File: src/rtl/pipe_ctrl.sv
// Pipeline control for the in-order core: per-stage valid bits, register load enables,
// PC hold/redirect strobes and the cycle / retired-instruction counters.
module pipe_ctrl #(
    parameter int NSTAGES  = 5,
    parameter int EX_STAGE = 2,
    parameter int CNT_W    = 64
) (
    input  logic               clk,
    input  logic               reset,
    input  logic               i_stall,
    input  logic               d_stall,
    input  logic               load_use,
    input  logic               redirect,
    input  logic               flush_all,
    output logic [NSTAGES-1:0] en,
    output logic [NSTAGES-1:0] vld,
    output logic               pc_hold,
    output logic               redir_take,
    output logic               commit,
    output logic               mem_resume,
    output logic [CNT_W-1:0]   cycle_cnt,
    output logic [CNT_W-1:0]   instr_cnt
);

    logic [NSTAGES-1:0] vld_nxt;
    logic [NSTAGES-1:0] vld_shift;
    logic               d_stall_q;

    assign vld_shift  = {vld[NSTAGES-2:0], 1'b1};
    assign commit     = vld[NSTAGES-1];
    assign mem_resume = d_stall_q & ~d_stall;

    // Fixed priority: d_stall > flush_all > redirect > load_use > i_stall.
    always_comb begin
        en         = '1;
        pc_hold    = 1'b0;
        redir_take = 1'b0;
        vld_nxt    = vld_shift;
        if (d_stall) begin
            // Drop the retiring slot so a frozen instruction commits only once.
            en                   = '0;
            pc_hold              = 1'b1;
            vld_nxt              = vld;
            vld_nxt[NSTAGES-1]   = 1'b0;
        end else if (flush_all) begin
            vld_nxt = '0;
        end else if (redirect) begin
            redir_take = 1'b1;
            for (int k = 0; k <= EX_STAGE; k++) begin
                vld_nxt[k] = 1'b0;
            end
        end else if (load_use) begin
            pc_hold = 1'b1;
            for (int k = 0; k < EX_STAGE; k++) begin
                en[k]      = 1'b0;
                vld_nxt[k] = vld[k];
            end
            vld_nxt[EX_STAGE] = 1'b0;
        end else if (i_stall) begin
            pc_hold    = 1'b1;
            vld_nxt[0] = 1'b0;
        end
    end

    always_ff @(posedge clk or negedge reset) begin
        if (!reset) begin
            vld       <= '0;
            d_stall_q <= 1'b0;
            cycle_cnt <= '0;
            instr_cnt <= '0;
        end else begin
            vld       <= vld_nxt;
            d_stall_q <= d_stall;
            cycle_cnt <= cycle_cnt + CNT_W'(1);
            instr_cnt <= instr_cnt + CNT_W'(commit);
        end
    end

endmodule

File: config.mk
export PLATFORM = ihp-sg13g2
export DESIGN_NAME = pipe_ctrl
export DESIGN_NICKNAME = d
export VERILOG_FILES = /design/src/rtl/pipe_ctrl.sv
export SDC_FILE = /design/constraint.sdc
export NUM_CORES = 1
export LEC_CHECK = 0
export BUFFER_PORTS_ARGS = -buffer_cell sg13g2_buf_2
export CORE_MARGIN = 30
export CORE_UTILIZATION = 25
export DETAILED_ROUTE_END_ITERATION = 8
export GPL_TIMING_DRIVEN = 0
export SLEW_MARGIN = 15
export SYNTH_ARGS = -nofsm -noshare
export SYNTH_HDL_FRONTEND = slang
export SYNTH_SLANG_ARGS = --single-unit
File: constraint.sdc
create_clock -name clk -period 1.6 [get_ports clk]
set_input_delay 0.08 -clock clk [delete_from_list [all_inputs] [get_ports clk]]
set_output_delay 0.08 -clock clk [all_outputs]
set_load 0.01 [all_outputs]
==> results.json, run 1 <==
{
  "outcome": "finished with violations",
  "violations": "fanout limit",
  "multiInputGateArea_um2": 4280,
  "skew_ns": 0.00940,
  "grt_pass1_vias": 4980,
  "wl_metal3_um": 11500,
  "synth_top_area_share": 0.586,
  "antenna_found_initial": 0,
  "crit_required_ns": 1.85,
  "track_usage": 0.0464,
  "critical_path.max_fanout": 8,
  "drc": 0,
  "vdd_drop_max_v": 0.00411,
  "ys.flop_type": "dfrbpq_1",
  "drv_fanout": 1,
  "numCtsBuffers": 49,
  "yosysMostFrequentCell": "dfrbpq_1",
  "fillers": 2821,
  "vias_per_cell": 5.83,
  "critPathTopFamily": "buffers and inverters",
  "hold_viol": 0,
  "syn_nets": 561,
  "die_y_um": 272,
  "port_buffers": 148,
  "place_ws_ns": -0.0651,
  "initial_core_util": 0.255,
  "synthCells": 554,
  "grt_first_pass_wirelength_um": 38000,
  "p_per_area_nw_per_um2": 609,
  "leakagePower_nw": 1930,
  "cp.arrival_ns": 1.77,
  "fin_setup_tns_ns": 0,
  "hp-class": "in -> reg",
  "period_share": 0.954,
  "post-dp-hpwl_um": 19700,
  "wl_metal2_um": 14000,
  "worst-path-buf-inv": 7,
  "ys_ff_latch": 134,
  "dpl_cell_area_um2": 12700,
  "critical_path_depth": 9,
  "grt_setup_unrepaired": "no",
  "p_switching_mw": 1.34,
  "fin_area_um2": 14600,
  "ant_nets": 0,
  "post-route-min-period_ns": 1.53,
  "p_sw_frac": 0.151,
  "die-width_um": 272,
  "fin_nets": 809,
  "min_path_cells": 2,
  "yosysWarnings": 1,
  "clk_latency_ns": 0.37,
  "internal_power_mw": 7.53,
  "finalCoreUtilization": 0.332,
  "wl_per_cell_um": 31.9,
  "synth_top_area_cell": "dfrbpq_1",
  "p_clk_frac": 0.478,
  "seq_power_share": 0.510,
  "synth.area.top_cells": "dfrbpq_1 (59%), xnor2_1 (11%), xor2_1 (5.6%)",
  "rows": 55,
  "syn_area_um2": 11200,
  "cp-end-kind": "register",
  "cts-root-buf": "buf_8",
  "diodes": 0,
  "synth_seq_area_share": 0.586,
  "drt-initial-drc-count": 219,
  "path_clk_slew_ns": 0.03,
  "setup-violations-final": 0,
  "gr-total-overflow": 0,
  "area_growth_pct": 30.3,
  "crit_top_cell": "dlygate4sd3_1",
  "drv_slew": 0,
  "grt_start_max_net_pins": 17,
  "die_area_um2": 73800,
  "core_um2": 43900,
  "worst_pin_slew_ns": 0.314,
  "dr_total_vias": 4700,
  "clock_path_buffers": 3,
  "tapCellCount": 0,
  "cts_sinks": 134,
  "final_layout_size_suffix_gt1_frac": 0.301,
  "drt-total-wl_um": 25700,
  "ff_latch_area_um2": 6570,
  "cpPeakStageDelay_ns": 0.39,
  "cts_max_level": 5,
  "start_kind": "input port",
  "synth_cell_types": 27,
  "slew_headroom": 0.875,
  "fmax_mhz": 655,
  "rr_worst_depth": 7,
  "layout_setup_ws_ns": 0.0739,
  "synthTopCellsByCount": "dfrbpq_1 (134), xnor2_1 (84), nand2_1 (45), xor2_1 (43), nand4_1 (40)",
  "place_congestion": 0.527,
  "drv_cap": 0,
  "worst_path_max_delay_cell": "dlygate4sd3_1",
  "pwr-share-comb": 0.012,
  "path_cells": "dlygate4sd3_1 -> buf_2 -> buf_1 -> buf_1 -> inv_1 -> a22oi_1 -> dlygate4sd3_1 -> o21ai_1 -> dlygate4sd3_1",
  "cts_tree": "built",
  "drt_first_pass_iters": 4,
  "syn_area_per_cell_um2": 20.2,
  "metal4_length_um": 257,
  "worstSetupPathType": "in -> reg",
  "io_pins": 149
}
==> worst register-to-register path, stage delays in order, from the launching register on <==
cell      delay, ns
dfrbpq_1       0.24
nand4_1        0.14
buf_2          0.12
nor4_2         0.26
nand4_1        0.23
buf_4          0.15
nor4_2         0.12
xnor2_1        0.12
==> final cells by class <==
| class | instances | area share |
|---|---|---|
| Buffer | 25 | 0.0154 |
| Clock buffer | 49 | 0.103 |
| Clock inverter | 6 | 0.00224 |
| Inverter | 27 | 0.0101 |
| Multi-Input combinational cell | 367 | 0.293 |
| Sequential cell | 134 | 0.450 |
| Timing Repair Buffer | 198 | 0.126 |
==> final timing paths <==
path                       slack [ns]          start             to
min in group asynchronous        0.30          reset  cycle_cnt[63]
max in group asynchronous        0.42          reset  instr_cnt[19]
setup / recovery                 0.07        d_stall         vld[0]
setup reg to reg                 0.11  cycle_cnt[18]  cycle_cnt[46]
hold reg to reg                  0.28  cycle_cnt[63]  cycle_cnt[63]
hold / removal                   0.19        d_stall      d_stall_q
==> kinds of logic (layout without fill, tap and decap cells) <==
logic type,Yosys count,after routing,synth area share
DFF,134,134,0.586
xor gates and xnor gates,127,127,0.165
AOI/OAI and AO/OA,8,8,0.00696
and+or+nand+nor,232,232,0.209
buffers and inverters,53,305,0.0332
==> stage by stage <==
stage,hold slack (ns),instances,power (mW)
final,0.190,806,8.88
after global routing,0.168,806,9.15
after CTS,0.164,797,8.97
after detailed placement,0.180,727,4.66
after global placement,0.177,702,4.66
after floorplan,0.112,554,4.58
==> flip-flops by register name, indices dropped and copies added, names as in the netlist <==
register and cells:
cycle_cnt 64, d_stall_q 1, vld 5, instr_cnt 64
==> power by group through the flow <==
stage | combinational (mW) | sequential (mW) | clock (mW)
floorplan | 0.0134 | 4.57 | 0
global placement | 0.0749 | 4.58 | 0
detailed placement | 0.0942 | 4.57 | 0
CTS | 0.106 | 4.53 | 4.33
global route | 0.115 | 4.53 | 4.51
finish | 0.103 | 4.53 | 4.25
==> routing by layer <==
metal,vias to the layer above,share of wire,global-route usage
Metal2,2154,0.54,0.114
Metal4,0,0.010,0.0000586
Metal5,-,0,0
Metal1,2491,-,-
Metal3,55,0.45,0.0750
==> what timing repair did <==
action,4_1_cts,5_1_grt
setup buffers,6,11
pin swaps,3,10
setup endpoints to repair,17,48
gates resized for setup,3,8
hold buffers,9,0
endpoints found under the hold margin,6,0
gates cloned,0,0
==> layout by cell type, fill, tap and decap left out, types with 12 or more instances in the layout <==
cell	netlist	final
inv_1	27	33
buf_2	7	161
nand4_1	40	40
nand2_1	45	45
xor2_1	43	43
nor2_1	34	33
buf_1	17	47
nand3_1	34	34
xnor2_1	84	84
buf_16	0	16
and4_1	15	12
dfrbpq_1	134	132
buf_8	1	36
nor3_1	16	16
Note: power is estimated with default switching activity, not from simulation.
==> run 2: changes to the inputs <==
--- a/config.mk
+++ b/config.mk
@@ -7,3 +7,2 @@
 export LEC_CHECK = 0
-export BUFFER_PORTS_ARGS = -buffer_cell sg13g2_buf_2
 export CORE_MARGIN = 30
@@ -11,3 +10,5 @@
 export DETAILED_ROUTE_END_ITERATION = 8
+export DONT_BUFFER_PORTS = 1
 export GPL_TIMING_DRIVEN = 0
+export PLACE_DENSITY = 0.44
 export SLEW_MARGIN = 15
--- a/constraint.sdc
+++ b/constraint.sdc
@@ -3,2 +3,2 @@
 set_output_delay 0.08 -clock clk [all_outputs]
-set_load 0.01 [all_outputs]
+set_load 0.005 [all_outputs]
==> run 2 against run 1 <==
Net effect:
- maximum frequency grew 0.85%
- power down 0.42%
- critical endpoint is now instr_cnt[58]
- largest power group unchanged
- via count is 11% lower
- die area did not move
- worst setup slack improved by 0.013 ns
- the run ends with hold timing, fanout limit unresolved
- critical path depth fell by 2
- core utilization down 2.8 points
- non-clock buffer count shrank 156
- clock skew rose by 0.011 ns
- sequential share of layout area rose by 4.3 points
==> results.json, run 2 (synthesized netlist as in run 1, its figures left out) <==
{
  "worstSetupPathType": "reg -> reg",
  "grt_first_pass_wirelength_um": 35800,
  "post-dp-hpwl_um": 18400,
  "core_um2": 43900,
  "layout_setup_ws_ns": 0.0867,
  "area_growth_pct": 19.3,
  "crit_required_ns": 1.84,
  "fin_cells": 650,
  "finalCoreUtilization": 0.304,
  "whs_ns": -0.0445,
  "leakagePower_nw": 1990,
  "grtUsagemetal3": 0.0724,
  "die-width_um": 272,
  "ant_nets": 0,
  "die_y_um": 272,
  "cp.arrival_ns": 1.75,
  "fmax_mhz": 661,
  "fin_nets": 653,
  "port_buffers": 0,
  "place_congestion": 0.533,
  "antenna_found_initial": 0,
  "rr_worst_depth": 7,
  "final_common_cell": "dfrbpq_1",
  "p_total_mw": 8.84,
  "busiest_layer": "Metal2",
  "place_ws_ns": -0.179,
  "wl_per_cell_um": 39.2,
  "numCtsBuffers": 49,
  "p_per_area_nw_per_um2": 662,
  "cp-end-kind": "register",
  "worst_pin_slew_ns": 0.346,
  "dpl_cell_area_um2": 11200,
  "drv_cap": 0,
  "dr_total_vias": 4204,
  "grt_start_max_net_pins": 135,
  "grtUsagemetal2": 0.108,
  "layout_common_cells": "dfrbpq_1 (122), xnor2_1 (84), nand2_1 (45)",
  "grt_pass1_vias": 4361,
  "gr-total-overflow": 0,
  "fin_setup_tns_ns": 0,
  "start_kind": "register",
  "drv_fanout": 4,
  "violations": "hold timing, fanout limit",
  "setup-violations-final": 0,
  "clock_path_buffers": 3,
  "critical_path.max_fanout": 8,
  "skew_ns": 0.0208,
  "cts_max_level": 5,
  "io_pins": 149,
  "cts_tree": "built",
  "clk_latency_ns": 0.38,
  "track_usage": 0.0444,
  "placedCellCount": 556,
  "drv_slew": 0,
  "cts_sinks": 134,
  "fin_area_um2": 13400,
  "period_share": 0.946,
  "diodes": 0,
  "slew_headroom": 0.862,
  "use_metal4": 0.000234,
  "hold_viol": 42,
  "vdd_drop_max_v": 0.00466,
  "drc": 0,
  "final_layout_size_suffix_gt1_frac": 0.175,
  "die_area_um2": 73800,
  "vias_per_cell": 6.47,
  "cts-root-buf": "buf_8",
  "post-route-min-period_ns": 1.51,
  "drt_first_pass_iters": 4,
  "initial_core_util": 0.255,
  "path_clk_slew_ns": 0.03,
  "drt-initial-drc-count": 173,
  "hp-class": "in -> async",
  "rows": 55,
  "fillers": 2847,
  "drt-total-wl_um": 25500,
  "outcome": "finished with violations",
  "largestRegisters": "cycle_cnt (64), instr_cnt (64), vld (5)",
  "tapCellCount": 0
}
run 2: worst paths after layout:
kind / start / endpoint / slack [ns]
worst max-delay path: instr_cnt[9] / instr_cnt[58] / 0.09
worst min-delay path: reset / cycle_cnt[27] / -0.04
worst max register to register: instr_cnt[9] / instr_cnt[58] / 0.09
worst min register to register: instr_cnt[63] / instr_cnt[63] / 0.29
max in group asynchronous: reset / cycle_cnt[20] / 0.77
min in group clk: d_stall / d_stall_q / 0.13
run 2: layout make-up:
class	count	area (um2)	area share
buffer	25	230	0.0173
clock buffer	49	1500	0.113
clock inverter	6	32.7	0.00245
inverter	27	147	0.0110
multi-input combinational	367	4300	0.322
sequential	134	6590	0.493
timing repair buffer	42	553	0.0414
run 2: power breakdown:
group          switching, mW  total (mW)  internal, mW
Sequential           0.00227        4.53          4.53
Clock                   1.25        4.22          2.97
Combinational         0.0600      0.0887        0.0286
run 2: what timing repair did:
item                                    CTS  global route
setup buffers                             8            22
endpoints found under the hold margin    87            50
pin swaps                                 7            14
gates resized for setup                   5            20
hold buffers                              6             4
endpoints found under the setup margin   28            50
run 2: layer usage:
metal,part of all wire,routed length [um]
Metal2,0.55,13900
Metal3,0.45,11400
Metal4,0.0069,175
Metal5,0,0
run 2: critical path: stages (launching register included):
cell and delay (ns):
dfrbpq_1 0.23, and4_1 0.17, buf_1 0.14, and4_2 0.24, nand4_1 0.15, buf_2 0.17
nor4_1 0.15, xor2_1 0.14
==> run 3: changes to the inputs <==
- ABC_AREA: unset -> 1
==> run 3 against run 2 <==
Net effect:
- the run ends with hold timing, fanout limit, setup timing unresolved
- critical path depth increased by 11
- design area increased by 9.0%
- hold slack got worse by 0.077 ns
- core utilization increased by 3.0 points
- count of clock-buffer cells in the layout increased by 1
- critical path type unchanged
- highest routed layer unchanged
==> results.json, run 3 <==
{
  "outcome": "finished with violations",
  "violations": "hold timing, fanout limit, setup timing",
  "fmax_mhz": 461,
  "worst_pin_slew_ns": 0.341,
  "numCtsBuffers": 49,
  "setup-violations-final": 73,
  "ff_latch_area_um2": 6580,
  "critical_path.max_fanout": 4,
  "drt-total-wl_um": 27100,
  "start_kind": "register",
  "final_layout_size_suffix_gt1_frac": 0.247,
  "dr_total_vias": 4694,
  "synth_mux_area_frac": 0,
  "worstSetupPathType": "reg -> reg",
  "vdd_drop_max_v": 0.00642,
  "area_growth_pct": 32.0,
  "core_um2": 43600,
  "synth.area.top_cells": "dfrbpq_1 (60%), xnor2_1 (9.6%), inv_1 (4.0%)",
  "leakagePower_nw": 1910,
  "drt-initial-drc-count": 180,
  "p_clk_frac": 0.480,
  "place_congestion": 0.578,
  "layout_setup_ws_ns": -0.569,
  "placedCellCount": 598,
  "whs_ns": -0.121,
  "drv_fanout": 2,
  "vias_per_cell": 5.73,
  "syn_area_um2": 11000,
  "synth-simple-area-share": 0.201,
  "post-route-min-period_ns": 2.17,
  "cts-root-buf": "buf_8",
  "grt_first_pass_wirelength_um": 40600,
  "yosysMostFrequentCell": "dfrbpq_1",
  "crit_required_ns": 1.86,
  "hp-class": "in -> async",
  "cts_tree": "built",
  "wl_per_cell_um": 33.1,
  "cts_sinks": 134,
  "synthCells": 598,
  "port_buffers": 0,
  "syn_nets": 605,
  "tapCellCount": 0,
  "cp-end-kind": "register",
  "synth_cell_types": 25,
  "ys.flop_type": "dfrbpq_1",
  "slew_headroom": 0.864,
  "ant_nets": 0,
  "grt_setup_unrepaired": "yes",
  "layout_common_cells": "dfrbpq_1 (127), buf_1 (109), inv_1 (82)",
  "path_clk_slew_ns": 0.03,
  "grt_start_max_net_pins": 135,
  "track_usage": 0.0499,
  "place_ws_ns": -0.974,
  "die_area_um2": 72900,
  "p_per_area_nw_per_um2": 608,
  "p_sw_frac": 0.148,
  "diodes": 0,
  "grtUsagemetal2": 0.115,
  "drv_cap": 0,
  "fin_cells": 819,
  "ys_ff_latch": 134,
  "synth_seq_area_share": 0.595,
  "internal_power_mw": 7.54,
  "initial_core_util": 0.253,
  "cts_max_level": 5,
  "drv_slew": 0,
  "grt_pass1_vias": 5179,
  "antenna_found_initial": 0,
  "drt_first_pass_iters": 4,
  "largestRegisters": "cycle_cnt (64), instr_cnt (64), vld (5)",
  "synth_comb_area_leader": "simple AND/OR/NAND/NOR gates",
  "drc": 0,
  "busiest_layer": "Metal2",
  "yosysWarnings": 1,
  "die_y_um": 270,
  "seq_power_share": 0.514,
  "post-dp-hpwl_um": 18300,
  "rows": 55,
  "synth-compound-area-share": 0.0250,
  "synthXorXnorAreaFrac": 0.130,
  "grtUsagemetal3": 0.0853,
  "clk_latency_ns": 0.38,
  "fin_nets": 821,
  "syn_area_per_cell_um2": 18.4,
  "p_switching_mw": 1.31,
  "clock_path_buffers": 3,
  "gr-total-overflow": 0,
  "hold_viol": 72,
  "multiInputGateArea_um2": 4180,
  "cp.arrival_ns": 2.43,
  "die-width_um": 270,
  "fillers": 2804,
  "io_pins": 149,
  "final_common_cell": "dfrbpq_1",
  "pwr-share-comb": 0.006,
  "skew_ns": 0.0277,
  "synthTopCellsByCount": "dfrbpq_1 (134), inv_1 (82), xnor2_1 (73), nand2_1 (53), nand3_1 (39)",
  "use_metal4": 0.00177,
  "synth_top_area_share": 0.595,
  "synth_top_area_cell": "dfrbpq_1",
  "period_share": 1.36
}
-- run 3: what timing repair did --
item                                    CTS  global route
gates resized for setup                  42            71
endpoints found under the hold margin    87            62
hold buffers                              6             2
setup buffers                           195            46
endpoints found under the setup margin   87            96
pin swaps                                42            60
-- run 3: cells by family after synthesis --
| logic type | count (synthesis) |
|---|---|
| DFF | 134 |
| AOI/OAI and AO/OA | 30 |
| buffers and inverters | 93 |
| xor gates and xnor gates | 99 |
| and+or+nand+nor | 242 |
-- run 3: path summary, 6_finish.rpt --
| kind | to | from | depth (start not counted) | slack, ns |
|---|---|---|---|---|
| max reg2reg | cycle_cnt[59] | cycle_cnt[0] | 18 | -0.57 |
| min in group clk | vld[1] | redirect | 5 | 0.12 |
| max in group asynchronous | cycle_cnt[32] | reset | 2 | 1.13 |
| max | cycle_cnt[59] | cycle_cnt[0] | 18 | -0.57 |
| min | cycle_cnt[36] | reset | 0 | -0.12 |
| min reg2reg | cycle_cnt[0] | cycle_cnt[0] | 1 | 0.30 |
-- run 3: final cells by class --
type	count	area share
clock buffers	50	0.104
multi-input cells	371	0.287
inverters	86	0.0342
plain buffers	7	0.00411
clock inverters	6	0.00224
flip-flops and latches	134	0.452
repair buffers	165	0.116
-- run 3: metal layers --
metal / wire length, um / vias to the layer above / part of all wire
Metal5: 0 / - / 0
Metal4: 195 / 0 / 0.0072
Metal2: 14000 / 2187 / 0.52
Metal3: 12900 / 36 / 0.47
Metal1: - / 2471 / -
-- run 3: critical path: stages, from the launching register on --
cell,delay [ns]
dfrbpq_2,0.21
nand2_2,0.07
nor2b_2,0.07
nand2_2,0.06
nor2b_2,0.09
buf_1,0.10
nand3_1,0.11
nor2b_2,0.09
nand2_2,0.09
nor2_2,0.11
nand3_1,0.14
nor3_2,0.13
nand3_1,0.09
buf_4,0.10
nor2_2,0.08
nand3_1,0.16
nor3_2,0.16
buf_1,0.11
xor2_1,0.09
-- run 3: stage by stage --
| stage | total power [mW] | TNS, ns | cell area, um2 | utilization |
|---|---|---|---|---|
| after floorplan | 4.60 | -9.52 | 11100 | - |
| after global placement | 4.60 | -45.97 | 11100 | 0.256 |
| after detailed placement | 4.60 | -49.16 | 11100 | 0.256 |
| after CTS | 8.88 | -29.43 | 14400 | 0.331 |
| after global routing | 9.13 | -40.86 | 14600 | 0.334 |
| final | 8.85 | -26.39 | 14600 | 0.334 |
-- run 3: power groups by stage --
stage          Clock (mW)  Sequential (mW)  Combinational (mW)
3_5_place_dp            0             4.58              0.0167
4_1_cts              4.31             4.55              0.0259
2_1_floorplan           0             4.58              0.0123
5_1_grt              4.52             4.55              0.0587
6_report             4.25             4.55              0.0541
3_3_place_gp            0             4.58              0.0158
